==> src/rtl/calc_control_seq.sv <==
`default_nettype none
// ============================================================================
//  Module   : calc_control_seq
//  Brief    : Key-sequencing controller for the calculator. Decodes one-cycle
//             key strobes into operand load/backspace, operator latch, ALU
//             execute and memory strobes, and tracks digits per operand.
//             Optional build macro CALC_CHAIN_EN enables operation chaining
//             (operator key while entering B evaluates and continues).
//  Revision : 1.0  initial release
// ============================================================================
module calc_control_seq #(
  parameter int MAX_DIGITS = 4,
  parameter int CNT_W      = 3
) (
  input  logic             clock,
  input  logic             reset,
  input  logic             dig_in,
  input  logic             clr_in,
  input  logic             op_in,
  input  logic             ex_in,
  input  logic             bksp_in,
  input  logic             ms_in,
  input  logic             mr_in,
  input  logic             mc_in,
  input  logic             err_in,
  output logic             load_a,
  output logic             load_b,
  output logic             bksp_a,
  output logic             bksp_b,
  output logic             clr_ab,
  output logic             load_op,
  output logic             execute,
  output logic             res_to_a,
  output logic             mem_store,
  output logic             mem_recall,
  output logic             mem_clear,
  output logic             mem_valid,
  output logic [CNT_W-1:0] digit_count,
  output logic [1:0]       display_select
);

  typedef enum logic [2:0] {
    ENTRY_A = 3'd0,
    OP_WAIT = 3'd1,
    ENTRY_B = 3'd2,
    RESULT  = 3'd3,
    ERROR   = 3'd4
  } state_t;

  // Winning key of the cycle after priority resolution
  typedef enum logic [3:0] {
    K_NONE = 4'd0,
    K_CLR  = 4'd1,
    K_EX   = 4'd2,
    K_OP   = 4'd3,
    K_MC   = 4'd4,
    K_MS   = 4'd5,
    K_MR   = 4'd6,
    K_BKSP = 4'd7,
    K_DIG  = 4'd8
  } key_t;

  localparam logic [CNT_W-1:0] MAX_CNT = CNT_W'(MAX_DIGITS);
  localparam logic [CNT_W-1:0] ONE_CNT = CNT_W'(1);

  state_t           state_q, state_d;
  logic [CNT_W-1:0] cnt_q, cnt_d;
  logic             mem_valid_q, mem_valid_d;
  logic             exec_q;   // execute was issued last cycle; err_in is meaningful now
  key_t             key;

  // Resolve simultaneous key strobes to the single highest-priority key
  always_comb begin
    key = K_NONE;
    if      (clr_in)  key = K_CLR;
    else if (ex_in)   key = K_EX;
    else if (op_in)   key = K_OP;
    else if (mc_in)   key = K_MC;
    else if (ms_in)   key = K_MS;
    else if (mr_in)   key = K_MR;
    else if (bksp_in) key = K_BKSP;
    else if (dig_in)  key = K_DIG;
  end

  // State, digit counter, memory flag and execute-tracking registers
  always_ff @(posedge clock or posedge reset) begin
    if (reset) begin
      state_q     <= ENTRY_A;
      cnt_q       <= '0;
      mem_valid_q <= 1'b0;
      exec_q      <= 1'b0;
    end else begin
      state_q     <= state_d;
      cnt_q       <= cnt_d;
      mem_valid_q <= mem_valid_d;
      exec_q      <= execute;
    end
  end

  // Next-state and strobe decode from registered state and the winning key
  always_comb begin
    state_d     = state_q;
    cnt_d       = cnt_q;
    mem_valid_d = mem_valid_q;
    load_a      = 1'b0;
    load_b      = 1'b0;
    bksp_a      = 1'b0;
    bksp_b      = 1'b0;
    clr_ab      = 1'b0;
    load_op     = 1'b0;
    execute     = 1'b0;
    res_to_a    = 1'b0;
    mem_store   = 1'b0;
    mem_recall  = 1'b0;
    mem_clear   = 1'b0;

    if (key == K_CLR) begin
      clr_ab  = 1'b1;
      state_d = ENTRY_A;
      cnt_d   = '0;
    end else begin
      case (state_q)
        ENTRY_A, ENTRY_B: begin
          case (key)
            K_EX: begin
              // Evaluate only once an operator and B have been entered
              if (state_q == ENTRY_B) begin
                execute = 1'b1;
                state_d = RESULT;
              end
            end
            K_OP: begin
              if (state_q == ENTRY_A) begin
                load_op = 1'b1;
                state_d = OP_WAIT;
                cnt_d   = '0;
              end else begin
`ifdef CALC_CHAIN_EN
                // Running calculation: fold A op B into A, take the new operator
                execute  = 1'b1;
                res_to_a = 1'b1;
                load_op  = 1'b1;
                state_d  = OP_WAIT;
                cnt_d    = '0;
`endif
              end
            end
            K_MC: begin
              mem_clear   = 1'b1;
              mem_valid_d = 1'b0;
            end
            K_MS: begin
              mem_store   = 1'b1;
              mem_valid_d = 1'b1;
            end
            K_MR: begin
              // A recalled value fills the operand; only backspace can edit it
              if (mem_valid_q) begin
                mem_recall = 1'b1;
                cnt_d      = MAX_CNT;
              end
            end
            K_BKSP: begin
              if (cnt_q != '0) begin
                bksp_a = (state_q == ENTRY_A);
                bksp_b = (state_q == ENTRY_B);
                cnt_d  = cnt_q - ONE_CNT;
              end
            end
            K_DIG: begin
              if (cnt_q < MAX_CNT) begin
                load_a = (state_q == ENTRY_A);
                load_b = (state_q == ENTRY_B);
                cnt_d  = cnt_q + ONE_CNT;
              end
            end
            default: ;
          endcase
        end
        OP_WAIT: begin
          // Memory keys, backspace and execute have no meaning before B starts
          case (key)
            K_OP: load_op = 1'b1;
            K_DIG: begin
              load_b  = 1'b1;
              state_d = ENTRY_B;
              cnt_d   = ONE_CNT;
            end
            default: ;
          endcase
        end
        RESULT: begin
          case (key)
            K_OP: begin
              res_to_a = 1'b1;
              load_op  = 1'b1;
              state_d  = OP_WAIT;
              cnt_d    = '0;
            end
            K_MC: begin
              mem_clear   = 1'b1;
              mem_valid_d = 1'b0;
            end
            K_MS: begin
              mem_store   = 1'b1;
              mem_valid_d = 1'b1;
            end
            default: ;
          endcase
        end
        default: ;  // ERROR: only clear is honoured, handled above
      endcase
    end

    // An ALU fault reported after an evaluation wins over any other move
    if (exec_q && err_in) begin
      state_d = ERROR;
    end
  end

  // Display source depends on state alone
  always_comb begin
    case (state_q)
      ENTRY_B: display_select = 2'b01;
      RESULT:  display_select = 2'b10;
      ERROR:   display_select = 2'b11;
      default: display_select = 2'b00;
    endcase
  end

  assign mem_valid   = mem_valid_q;
  assign digit_count = cnt_q;

endmodule
`default_nettype wire

==> config.mk <==
export PLATFORM = asap7
export DESIGN_NAME = calc_control_seq
export DESIGN_NICKNAME = d
export VERILOG_FILES = /design/src/rtl/calc_control_seq.sv
export SDC_FILE = /design/constraint.sdc
export NUM_CORES = 1
export LEC_CHECK = 0
export BUFFER_PORTS_ARGS = -buffer_cell BUFx2_ASAP7_75t_R
export CAP_MARGIN = 40
export CORE_ASPECT_RATIO = 0.8
export CORE_MARGIN = 1
export CORE_UTILIZATION = 53
export CORNER = TC
export CTS_BUF_LIST = BUFx4_ASAP7_75t_R BUFx8_ASAP7_75t_R
export CTS_CLUSTER_SIZE = 40
export DETAILED_ROUTE_END_ITERATION = 10
export PLACE_DENSITY_LB_ADDON = 0.2
export SLEW_MARGIN = 20
export SYNTH_ARGS = -nofsm -noshare
export SYNTH_HDL_FRONTEND = slang
export SYNTH_SLANG_ARGS = --single-unit
==> constraint.sdc <==
# times in ps, capacitances in fF
create_clock -name clock -period 610 [get_ports clock]
set_clock_uncertainty 15 [all_clocks]
set_input_delay 122 -clock clock [delete_from_list [all_inputs] [get_ports clock]]
set_output_delay 122 -clock clock [all_outputs]
set_load 1 [all_outputs]
==> out/results.tsv, run 1 <==
metric	value	unit
setup bufs post-CTS	0	
total global routing overflow	0	
Worst setup EP type	output port	
Die X-Extent	7.667	µm
# Max-Cap Violations	0	
port bufs	27	
drt wl/cell	1.573	µm
Yosys cell types	29	
synthesis-to-finish area growth	21.41	%
Sink Count	8	
via count	1247	
die area	50.10	µm²
final hold viol count	0	
WP data required	473	ps
Synth Flop Type	DFFASRHQNx1	
worst skew pair latency	46	ps
fin crit share	79.26	%
Die Y	6.534	µm
CTS Hold Bufs	0	
Setup-failing EPs final	0	
Initial Utilization	56.13	%
Yosys warning count	1	
post-synthesis cell area	13.62	µm²
diode count	0	
Util after Layout	68.15	%
Final Non-Filler Cells	185	
clk root buf	BUFx4	
Hold WC Path Type	reg2reg	
Synth area leader	DFFASRHQNx1	
Power per Cell Area	6256	nW/µm²
Final Critical Period	483.5	ps
first-pass GRT wire length	483	µm
Slew @ Worst Pin	102.1	ps
final wirelength	291	µm
vias in the first global route	1127	
WP data arrival	346	ps
dpl cells	182	
Layout Nets	166	
proportion of netlist area held by the largest area contributor	22.27	%
synth top area cells	DFFASRHQNx1 (22%), AND3x1 (6.4%), INVx1 (6.4%)	
drt drc	0	
crit-path max FO	9	
most frequent cell after synthesis	INVx1	
Rel. slew slack	68.10	%
H-tree lvl count	1	
Num CTS Buffers	3	
cell leakage power	12.41	nW
Clk pin slew, worst setup/hold paths	13	ps
Worst VDD drop	3.228	mV
Sum Neg Setup Slack	0	ps
Peak Freq	2068	MHz
RSZ-0062 raised after global routing	false	
sequential fraction of the synthesis area	22.27	%
largest net degree at the start of global routing	13	
IO Count	28	
Post-DRT Antenna Nets	0	
post-detail-place hpwl	238.4	µm
Final GP Congestion	0.4820	
1st-iter DRT viols	24	
kind of critical path	in2out	
total track usage	7.364	%
core footprint	24.26	µm²
TritonCTS clock tree	done	
routed vias/inst	6.741	
number of buffers on the longest clock path	2	
Cells after Synth	122	
commonest cells in the netlist	INVx1 (20), AND3x1 (10), NOR2x1 (10)	
fillers	144	
flops & latches, synth	8	
FFs w/ async S/R, synth	100.0	%
outcome	completed	
PostCTS Resize Cnt	0	
drt pass-1 iters	2	
max-slew violation count	0	
Synth Area per Inst	0.1116	µm²
standard-cell rows	16	
CP Launch Type	primary input	
share of layout cells above drive strength 1	33.99	%
[cell type report]
cell class              instances  area (µm²)  area share (%)
multi-input cells              87       9.069           54.85
repair buffers                 27       1.968           11.90
inverters                      20      0.8748           5.291
well taps                      32      0.9331           5.644
tie cells                       8      0.3499           2.116
clock buffers                   3      0.3062           1.852
flip-flops and latches          8       3.033           18.34
[sequential cells by signal, indices dropped and copies added (netlist names)]
register / count
digit_count: 3
state_q: 3
exec_q: 1
mem_valid: 1
[path summary, 6_finish.rpt]
| check | from | end | slack, ps | depth (start not counted) |
|---|---|---|---|---|
| hold reg to reg | digit_count[1]$_DFFE_PP0P_ | digit_count[1]$_DFFE_PP0P_ | 60 | 1 |
| hold / removal | digit_count[1]$_DFFE_PP0P_ | digit_count[1]$_DFFE_PP0P_ | 60 | 1 |
| setup reg to reg | state_q[2]$_DFFE_PP0P_ | digit_count[1]$_DFFE_PP0P_ | 262 | 6 |
| max in group asynchronous | reset | exec_q$_DFF_PP0_ | 489 | 2 |
| setup / recovery | clr_in | bksp_b | 127 | 6 |
| min in group asynchronous | reset | digit_count[0]$_DFFE_PP0P_ | 74 | 2 |
[routing by layer]
| layer | global-route usage, % | part of all wire [%] | routed length [µm] | vias to the layer above |
|---|---|---|---|---|
| M1 | - | - | - | 482 |
| M2 | 16.38 | 36 | 106 | 658 |
| M3 | 14.14 | 48 | 139 | 85 |
| M4 | 2.912 | 9.6 | 28 | 22 |
| M5 | 2.595 | 5.8 | 17 | 0 |
| M6 | 0 | 0 | 0 | 0 |
| M7 | 0 | 0 | 0 | - |
[cell usage in the layout, fill, tap and decap left out, types with 3 or more instances in the layout]
cell and count:
DFFASRHQNx1 8, NAND2x1 7, AND2x2 8, TIEHIx1 8
BUFx4 3, INVx1 20, OR5x1 3, AND3x1 10
AO21x1 6, BUFx2 27, OR3x1 7, OA21x2 3
OR2x2 3, NOR2x1 10, OA211x2 4, OR4x1 7
[logic make-up (layout without fill, tap and decap cells)]
| kind of cell | after synthesis | count (layout) | share of synthesized area [%] |
|---|---|---|---|
| buffers and inverters | 26 | 50 | 10.81 |
| DFF | 8 | 8 | 22.27 |
| and+or+nand+nor | 63 | 63 | 45.50 |
| AOI/OAI and AO/OA | 22 | 22 | 18.74 |
| xor gates and xnor gates | 2 | 2 | 2.355 |
| other | 1 | 8 | 0.3212 |
[worst max-delay path, cell delays in order]
cell and delay, ps:
BUFx2 27, OR3x1 47, OR5x1 75, OR4x1 45, INVx1 10, BUFx2 18
[power by group]
group / internal, W / total [W] / leakage (nW) / switching [W]
Combinational: 0.0000302 / 0.0000616 / 10.8 / 0.0000313
Clock: 0.00000880 / 0.0000143 / 0.358 / 0.00000549
Sequential: 0.0000186 / 0.0000276 / 1.24 / 0.00000898
[stage by stage]
stage,cell area [µm²],setup WS [ps],hold WS [ps],total power (W)
5_1_grt,16.53,121.9,62.84,0.0001076
4_1_cts,16.53,128.9,59.94,0.0001032
3_5_place_dp,16.23,129.1,60.15,0.00008898
2_1_floorplan,13.92,171.8,54.17,0.00007821
6_report,16.53,126.5,60.20,0.0001034
3_3_place_gp,16.23,132.6,59.43,0.00008827
Note: power is estimated with default switching activity, not from simulation.
==> run 2: changes to the inputs <==
--- a/config.mk
+++ b/config.mk
@@ -9,7 +9,7 @@
 export CAP_MARGIN = 40
 export CORE_ASPECT_RATIO = 0.8
 export CORE_MARGIN = 1
-export CORE_UTILIZATION = 53
+export CORE_UTILIZATION = 50
 export CORNER = TC
 export CTS_BUF_LIST = BUFx4_ASAP7_75t_R BUFx8_ASAP7_75t_R
 export CTS_CLUSTER_SIZE = 40
==> constraint.sdc (replaced) <==
# times in ps, capacitances in fF
create_clock -name clock -period 400 [get_ports clock]
set_clock_uncertainty 15 [all_clocks]
set_input_delay 80 -clock clock [delete_from_list [all_inputs] [get_ports clock]]
set_output_delay 80 -clock clock [all_outputs]
set_load 1 [all_outputs]
==> run 2 against run 1 <==
Global-route usage increased by 0.094 points. Core utilization decreased by 0.16 points. Count of clock-buffer cells in the layout unchanged. Sequential share of layout area decreased by 0.47 points. Sequential power increased by 39%. Setup slack got worse by 94 ps. Clock power increased by 48%. Register-to-register slack got worse by 180 ps. Largest cell class unchanged. Cell count increased by 2.7%. Sequential cell count unchanged. Highest routed layer unchanged. First-iteration DRC count decreased by 17%. Critical path depth unchanged.
==> out/results.tsv, run 2 (synthesis gave the netlist of run 1 again) <==
metric	value	unit	change
outcome	completed		
multi-input logic area	9.069	µm²	unchanged
Setup-failing EPs final	0		unchanged
design area	16.97	µm²	+2.6%
final wirelength	296	µm	+1.7%
Sum Neg Setup Slack	0	ps	unchanged
first-pass GRT wire length	497	µm	+2.9%
worst skew pair latency	46	ps	about the same
Num CTS Buffers	3		unchanged
RSZ-0062 raised after global routing	false		
WP data arrival	272	ps	-74 ps
Rel. slew slack	77.23	%	+9.1 points
fin crit share	91.75	%	
clk root buf	BUFx4		
Die Y	6.667	µm	+2.0%
number of buffers on the longest clock path	2		unchanged
via count	1237		-0.80%
M2 WL	109	µm	+2.8%
cell leakage power	13.18	nW	+6.2%
Post-Place Setup Slack	26.59	ps	-102.5 ps
CP Launch Type	primary input		
Clk pin slew, worst setup/hold paths	12	ps	about the same
port bufs	27		unchanged
Worst setup EP type	output port		
drt drc	0		unchanged
H-tree lvl count	1		unchanged
WP data required	305	ps	-168 ps
Worst VDD drop	5.233	mV	+62%
total track usage	7.458	%	+0.094 points
crit-path max FO	8		-1
drt wl/cell	1.558	µm	-0.96%
max-slew violation count	0		unchanged
drt pass-1 iters	3		+1
Layout Nets	171		+3.0%
die area	52.23	µm²	+4.3%
kind of critical path	in2out		
diode count	0		unchanged
Post-DRT Antenna Nets	0		unchanged
fin worst setup slack	32.99	ps	-93.55 ps
Slew @ Worst Pin	72.85	ps	-29.24 ps
standard-cell rows	16		unchanged
post-detail-place hpwl	245.4	µm	+2.9%
Final Critical Period	367.0	ps	
Power per Cell Area	9440	nW/µm²	+51%
Hold WC Path Type	in2async		
TritonCTS clock tree	done		
final hold viol count	0		unchanged
largest net degree at the start of global routing	12		-1
M3 WL post-DR	140	µm	+0.72%
CTS Hold Bufs	0		unchanged
commonest cells after routing, fill and taps aside	BUFx2 (27), INVx1 (20), NOR2x1 (10), AND3x1 (10)		
synthesis-to-finish area growth	24.62	%	
setup bufs post-CTS	0		unchanged
Peak Freq	2725	MHz	
most common cell after layout, fill and taps aside	BUFx2		
Final GP Congestion	0.4840		+0.41%
Die X-Extent	7.834	µm	+2.2%
PostCTS Resize Cnt	0		unchanged
IO Count	28		unchanged
storage element area	3.033	µm²	unchanged
vias in the first global route	1186		+5.2%
1st-iter DRT viols	20		-17%
share of layout cells above drive strength 1	36.08	%	+2.1 points
fillers	151		+4.9%
total global routing overflow	0		unchanged
# Max-Cap Violations	0		unchanged
routed vias/inst	6.511		-3.4%
core footprint	24.96	µm²	+2.9%
Sink Count	8		unchanged
Initial Utilization	54.56	%	-1.6 points
Post-Place Cell Area	16.66	µm²	+2.7%
M4 WL	35	µm	+25%
[run 2: final timing paths]
kind / cells after the start / startpoint / to / slack (ps)
max: 6 / ex_in / bksp_b / 33
min: 2 / reset / digit_count[0]$_DFFE_PP0P_ / 33
max reg2reg: 6 / state_q[1]$_DFFE_PP0P_ / digit_count[1]$_DFFE_PP0P_ / 82
min reg2reg: 1 / digit_count[1]$_DFFE_PP0P_ / digit_count[1]$_DFFE_PP0P_ / 60
max in group asynchronous: 2 / reset / mem_valid$_DFFE_PP0P_ / 320
min in group clock: 2 / err_in / state_q[2]$_DFFE_PP0P_ / 44
[run 2: routing by layer]
metal  track usage (%)  part of all wire [%]  up-vias
M1                   -                     -      493
M2               16.53                    37      634
M3               14.60                    47       88
M4               3.580                    12       22
M5               1.812                   3.4        0
M6                   0                     0        0
M7                   0                     0        -
[run 2: where the power goes]
group | internal (W) | switching (W)
combinational | 0.0000485 | 0.0000521
sequential | 0.0000283 | 0.0000102
clock | 0.0000134 | 0.00000767
total | 0.0000903 | 0.0000699
[run 2: worst max-delay path, cell delays in order]
cell and delay (ps):
BUFx2 25, OR3x1 35, OR5x1 62, OR4x1 42, INVx1 9, BUFx2 18
[run 2: metrics by stage]
step | hold slack (ps) | power (W) | std cells | utilization (%)
after floorplan | 54.17 | 0.0001193 | 129 | -
after CTS | 32.54 | 0.0001604 | 190 | 67.99
after global routing | 33.25 | 0.0001673 | 190 | 67.99
after detailed placement | 59.41 | 0.0001391 | 187 | 66.76
after global placement | 60.70 | 0.0001386 | 187 | 66.76
final | 33.09 | 0.0001602 | 190 | 67.99
[run 2: area by class of cell]
type / instances / area share [%]
Clock buffer: 3 / 1.804
Inverter: 20 / 5.155
Multi-Input combinational cell: 87 / 53.44
Sequential cell: 8 / 17.87
Tap cell: 32 / 5.498
Tie cell: 8 / 2.062
Timing Repair Buffer: 32 / 14.18
==> run 3: changes to the inputs <==
--- a/config.mk
+++ b/config.mk
@@ -5,11 +5,12 @@
 export SDC_FILE = /design/constraint.sdc
 export NUM_CORES = 1
 export LEC_CHECK = 0
+export ABC_AREA = 1
 export BUFFER_PORTS_ARGS = -buffer_cell BUFx2_ASAP7_75t_R
 export CAP_MARGIN = 40
 export CORE_ASPECT_RATIO = 0.8
-export CORE_MARGIN = 1
-export CORE_UTILIZATION = 50
+export CORE_MARGIN = 1.2
+export CORE_UTILIZATION = 45
 export CORNER = TC
 export CTS_BUF_LIST = BUFx4_ASAP7_75t_R BUFx8_ASAP7_75t_R
 export CTS_CLUSTER_SIZE = 40
==> run 3 against run 2 <==
First-iteration DRC count decreased by 60%. Sequential cell count did not move. Core utilization is 11 points lower. Largest cell class unchanged. Count of clock-buffer cells in the layout did not move. Synthesized area is 36% higher. Critical endpoint is now execute. Die area rose by 49%. Power increased by 12%. Hold slack got worse by 0.98 ps.
==> out/results.tsv, run 3 <==
metric	value	unit	change
FFs w/ async S/R, synth	100.0	%	unchanged
commonest cells after routing, fill and taps aside	INVx1 (32), BUFx2 (27), NAND2x1 (25)		
Rel. slew slack	74.90	%	-2.3 points
Power per Cell Area	8131	nW/µm²	-14%
flops & latches, synth	8		unchanged
Synth area leader	DFFASRHQNx1		
fin worst setup slack	15.51	ps	-17.48 ps
clock share of power	11.6	%	-1.5 points
Psw	0.00009628	W	+38%
post-detail-place hpwl	332.3	µm	+35%
Post-DRT Antenna Nets	0		unchanged
crit-path max FO	7		-1
synthesis-to-finish area growth	18.62	%	
Final GP Congestion	0.5119		+5.8%
Post-Place Setup Slack	24.58	ps	-2.010 ps
Worst setup EP type	output port		
Setup-failing EPs final	0		unchanged
FF-to-FF path depth	8		+2
RSZ-0062 raised after global routing	false		
Slowest-stage cell, CP	DFFASRHQNx1		
total global routing overflow	0		unchanged
drt pass-1 iters	3		unchanged
Die X-Extent	9.580	µm	+22%
WP data required	305	ps	about the same
Yosys warning count	1		unchanged
kind of critical path	reg2out		
CTS Hold Bufs	0		unchanged
most common cell after layout, fill and taps aside	INVx1		
IO Count	28		unchanged
outcome	completed		
final hold viol count	0		unchanged
core footprint	38.49	µm²	+54%
TritonCTS clock tree	done		
final wirelength	370	µm	+25%
via count	1429		+16%
Clk pin slew, worst setup/hold paths	13	ps	about the same
cell leakage power	16.55	nW	+26%
setup slack, reg-to-reg	77	ps	-5 ps
post-synthesis cell area	18.56	µm²	+36%
max-slew violation count	0		unchanged
sequential share of power	20.3	%	-3.7 points
sequential fraction of the synthesis area	16.34	%	-5.9 points
total track usage	6.152	%	-1.3 points
Util after Layout	57.20	%	-11 points
Synth Flop Type	DFFASRHQNx1		
proportion of netlist area held by the largest area contributor	16.34	%	-5.9 points
number of buffers on the longest clock path	2		unchanged
WP data arrival	289	ps	+17 ps
setup bufs post-CTS	0		unchanged
largest net degree at the start of global routing	11		-1
Final Critical Period	384.5	ps	+17.48 ps
fin crit share	96.12	%	+4.4 points
synth top area cells	DFFASRHQNx1 (16%), OAI21x1 (12%), NAND2x1 (12%)		
Die Y	8.144	µm	+22%
CP Launch Point	state_q[2]$_DFFE_PP0P_		
fillers	234		+55%
Layout Nets	218		+27%
switching share of power	53.78	%	+10 points
# Max-Cap Violations	0		unchanged
vias in the first global route	1458		+23%
commonest cells in the netlist	INVx1 (32), NAND2x1 (25), NOR2x1 (21)		
Slew @ Worst Pin	80.31	ps	+7.462 ps
drt drc	0		unchanged
first-pass GRT wire length	633	µm	+27%
Peak Freq	2601	MHz	-4.5%
most used cell, CP	NOR2x1		
Sum Neg Setup Slack	0	ps	unchanged
worst reg2reg startpoint	state_q[2]$_DFFE_PP0P_		
Power Internal	0.00008272	W	-8.4%
slowest stage delay, CP	89	ps	+28 ps
drt wl/cell	1.510	µm	-3.1%
clk root buf	BUFx4		
cells along the critical path	NAND2x2 -> NOR2x1 -> INVx1 -> NOR2x1 -> AND2x2 -> BUFx2		
combinational fraction of design power	68.1	%	+5.3 points
routed vias/inst	5.833		-10%
Synth Area per Inst	0.1085	µm²	-2.8%
worst skew pair latency	45	ps	about the same
Initial Utilization	48.22	%	-6.3 points
1st-iter DRT viols	8		-60%
Critical R2R Capture	digit_count[2]$_DFFE_PP0P_		
die area	78.02	µm²	+49%
H-tree lvl count	1		unchanged
Yosys cell types	25		-14%
Sink Count	8		unchanged
Num CTS Buffers	3		unchanged
standard-cell rows	20		+4
share of layout cells above drive strength 1	24.88	%	-11 points
PostCTS Resize Cnt	0		unchanged
Worst VDD drop	1.524	mV	-71%
Cells after Synth	171		+40%
CP Launch Type	register		
port bufs	27		unchanged
Hold WC Path Type	in2async		
diode count	0		unchanged
most frequent cell after synthesis	INVx1		
[run 3: cell types whose count changed after synthesis, moves of 4 or more]
cell     delta
NAND2x1    +18
OR4x1       -7
AOI21x1    +12
INVx1      +12
OAI21x1    +18
AND2x2      -4
OR3x1       -5
NAND2x2     +4
NOR2x2      +4
AND3x1      -6
NOR2x1     +11
NAND3x1     +6
[run 3: layout make-up]
| cell class | instances | area, µm² | share of cell area (%) |
|---|---|---|---|
| Multi-Input combinational cell | 123 | 13.53 | 61.46 |
| Tie cell | 8 | 0.3499 | 1.589 |
| Tap cell | 40 | 1.166 | 5.298 |
| Clock buffer | 3 | 0.3062 | 1.391 |
| Timing Repair Buffer | 28 | 2.056 | 9.338 |
| Inverter | 35 | 1.575 | 7.152 |
| Sequential cell | 8 | 3.033 | 13.77 |
[run 3: through the flow]
stage | cell area, µm² | hold WS (ps) | total power [W] | cells
3_3_place_gp | 21.71 | 60.15 | 0.0001580 | 242
4_1_cts | 22.02 | 32.21 | 0.0001800 | 245
5_1_grt | 22.02 | 33.06 | 0.0001882 | 245
6_report | 22.02 | 32.11 | 0.0001790 | 245
3_5_place_dp | 21.71 | 60.78 | 0.0001588 | 242
2_1_floorplan | 18.87 | 57.38 | 0.0001391 | 178
[run 3: logic make-up after synthesis]
family | share of synthesized area, %
flip-flops | 16.34
AO/OA/AOI/OAI | 27.57
AND/OR/NAND/NOR | 44.46
XOR/XNOR | 0.8641
buffers and inverters | 10.53
other | 0.2357
[run 3: worst max-delay path by stage]
stage	endpoint	slack (ps)	cells after the start
floorplan	mem_recall	85	7
global placement	load_op	29	8
detailed placement	mem_recall	25	9
CTS	execute	16	6
global route	execute	1	6
finish	execute	16	6
[run 3: per-layer routing]
metal | share of wire, % | up-vias | global-route usage (%) | wire length, µm
M7 | 0 | - | 0 | 0
M6 | 0 | 0 | 0 | 0
M2 | 41 | 750 | 14.48 | 151
M5 | 3.5 | 0 | 1.733 | 13
M3 | 46 | 63 | 11.77 | 169
M4 | 9.7 | 14 | 2.020 | 36
M1 | - | 602 | - | -
[run 3: power groups by stage]
stage	Combinational (W)	Sequential [W]	Clock [W]
floorplan	0.000107	0.0000318	0
finish	0.000122	0.0000363	0.0000208
detailed placement	0.000122	0.0000367	0
global route	0.000129	0.0000370	0.0000222
global placement	0.000121	0.0000365	0
CTS	0.000122	0.0000363	0.0000214
[run 3: critical path: cells and delay by family, from the launching register on]
family | cells | cell delay (ps)
AND/OR/NAND/NOR | 4 | 111
buffers and inverters | 2 | 42
flip-flops | 1 | 89
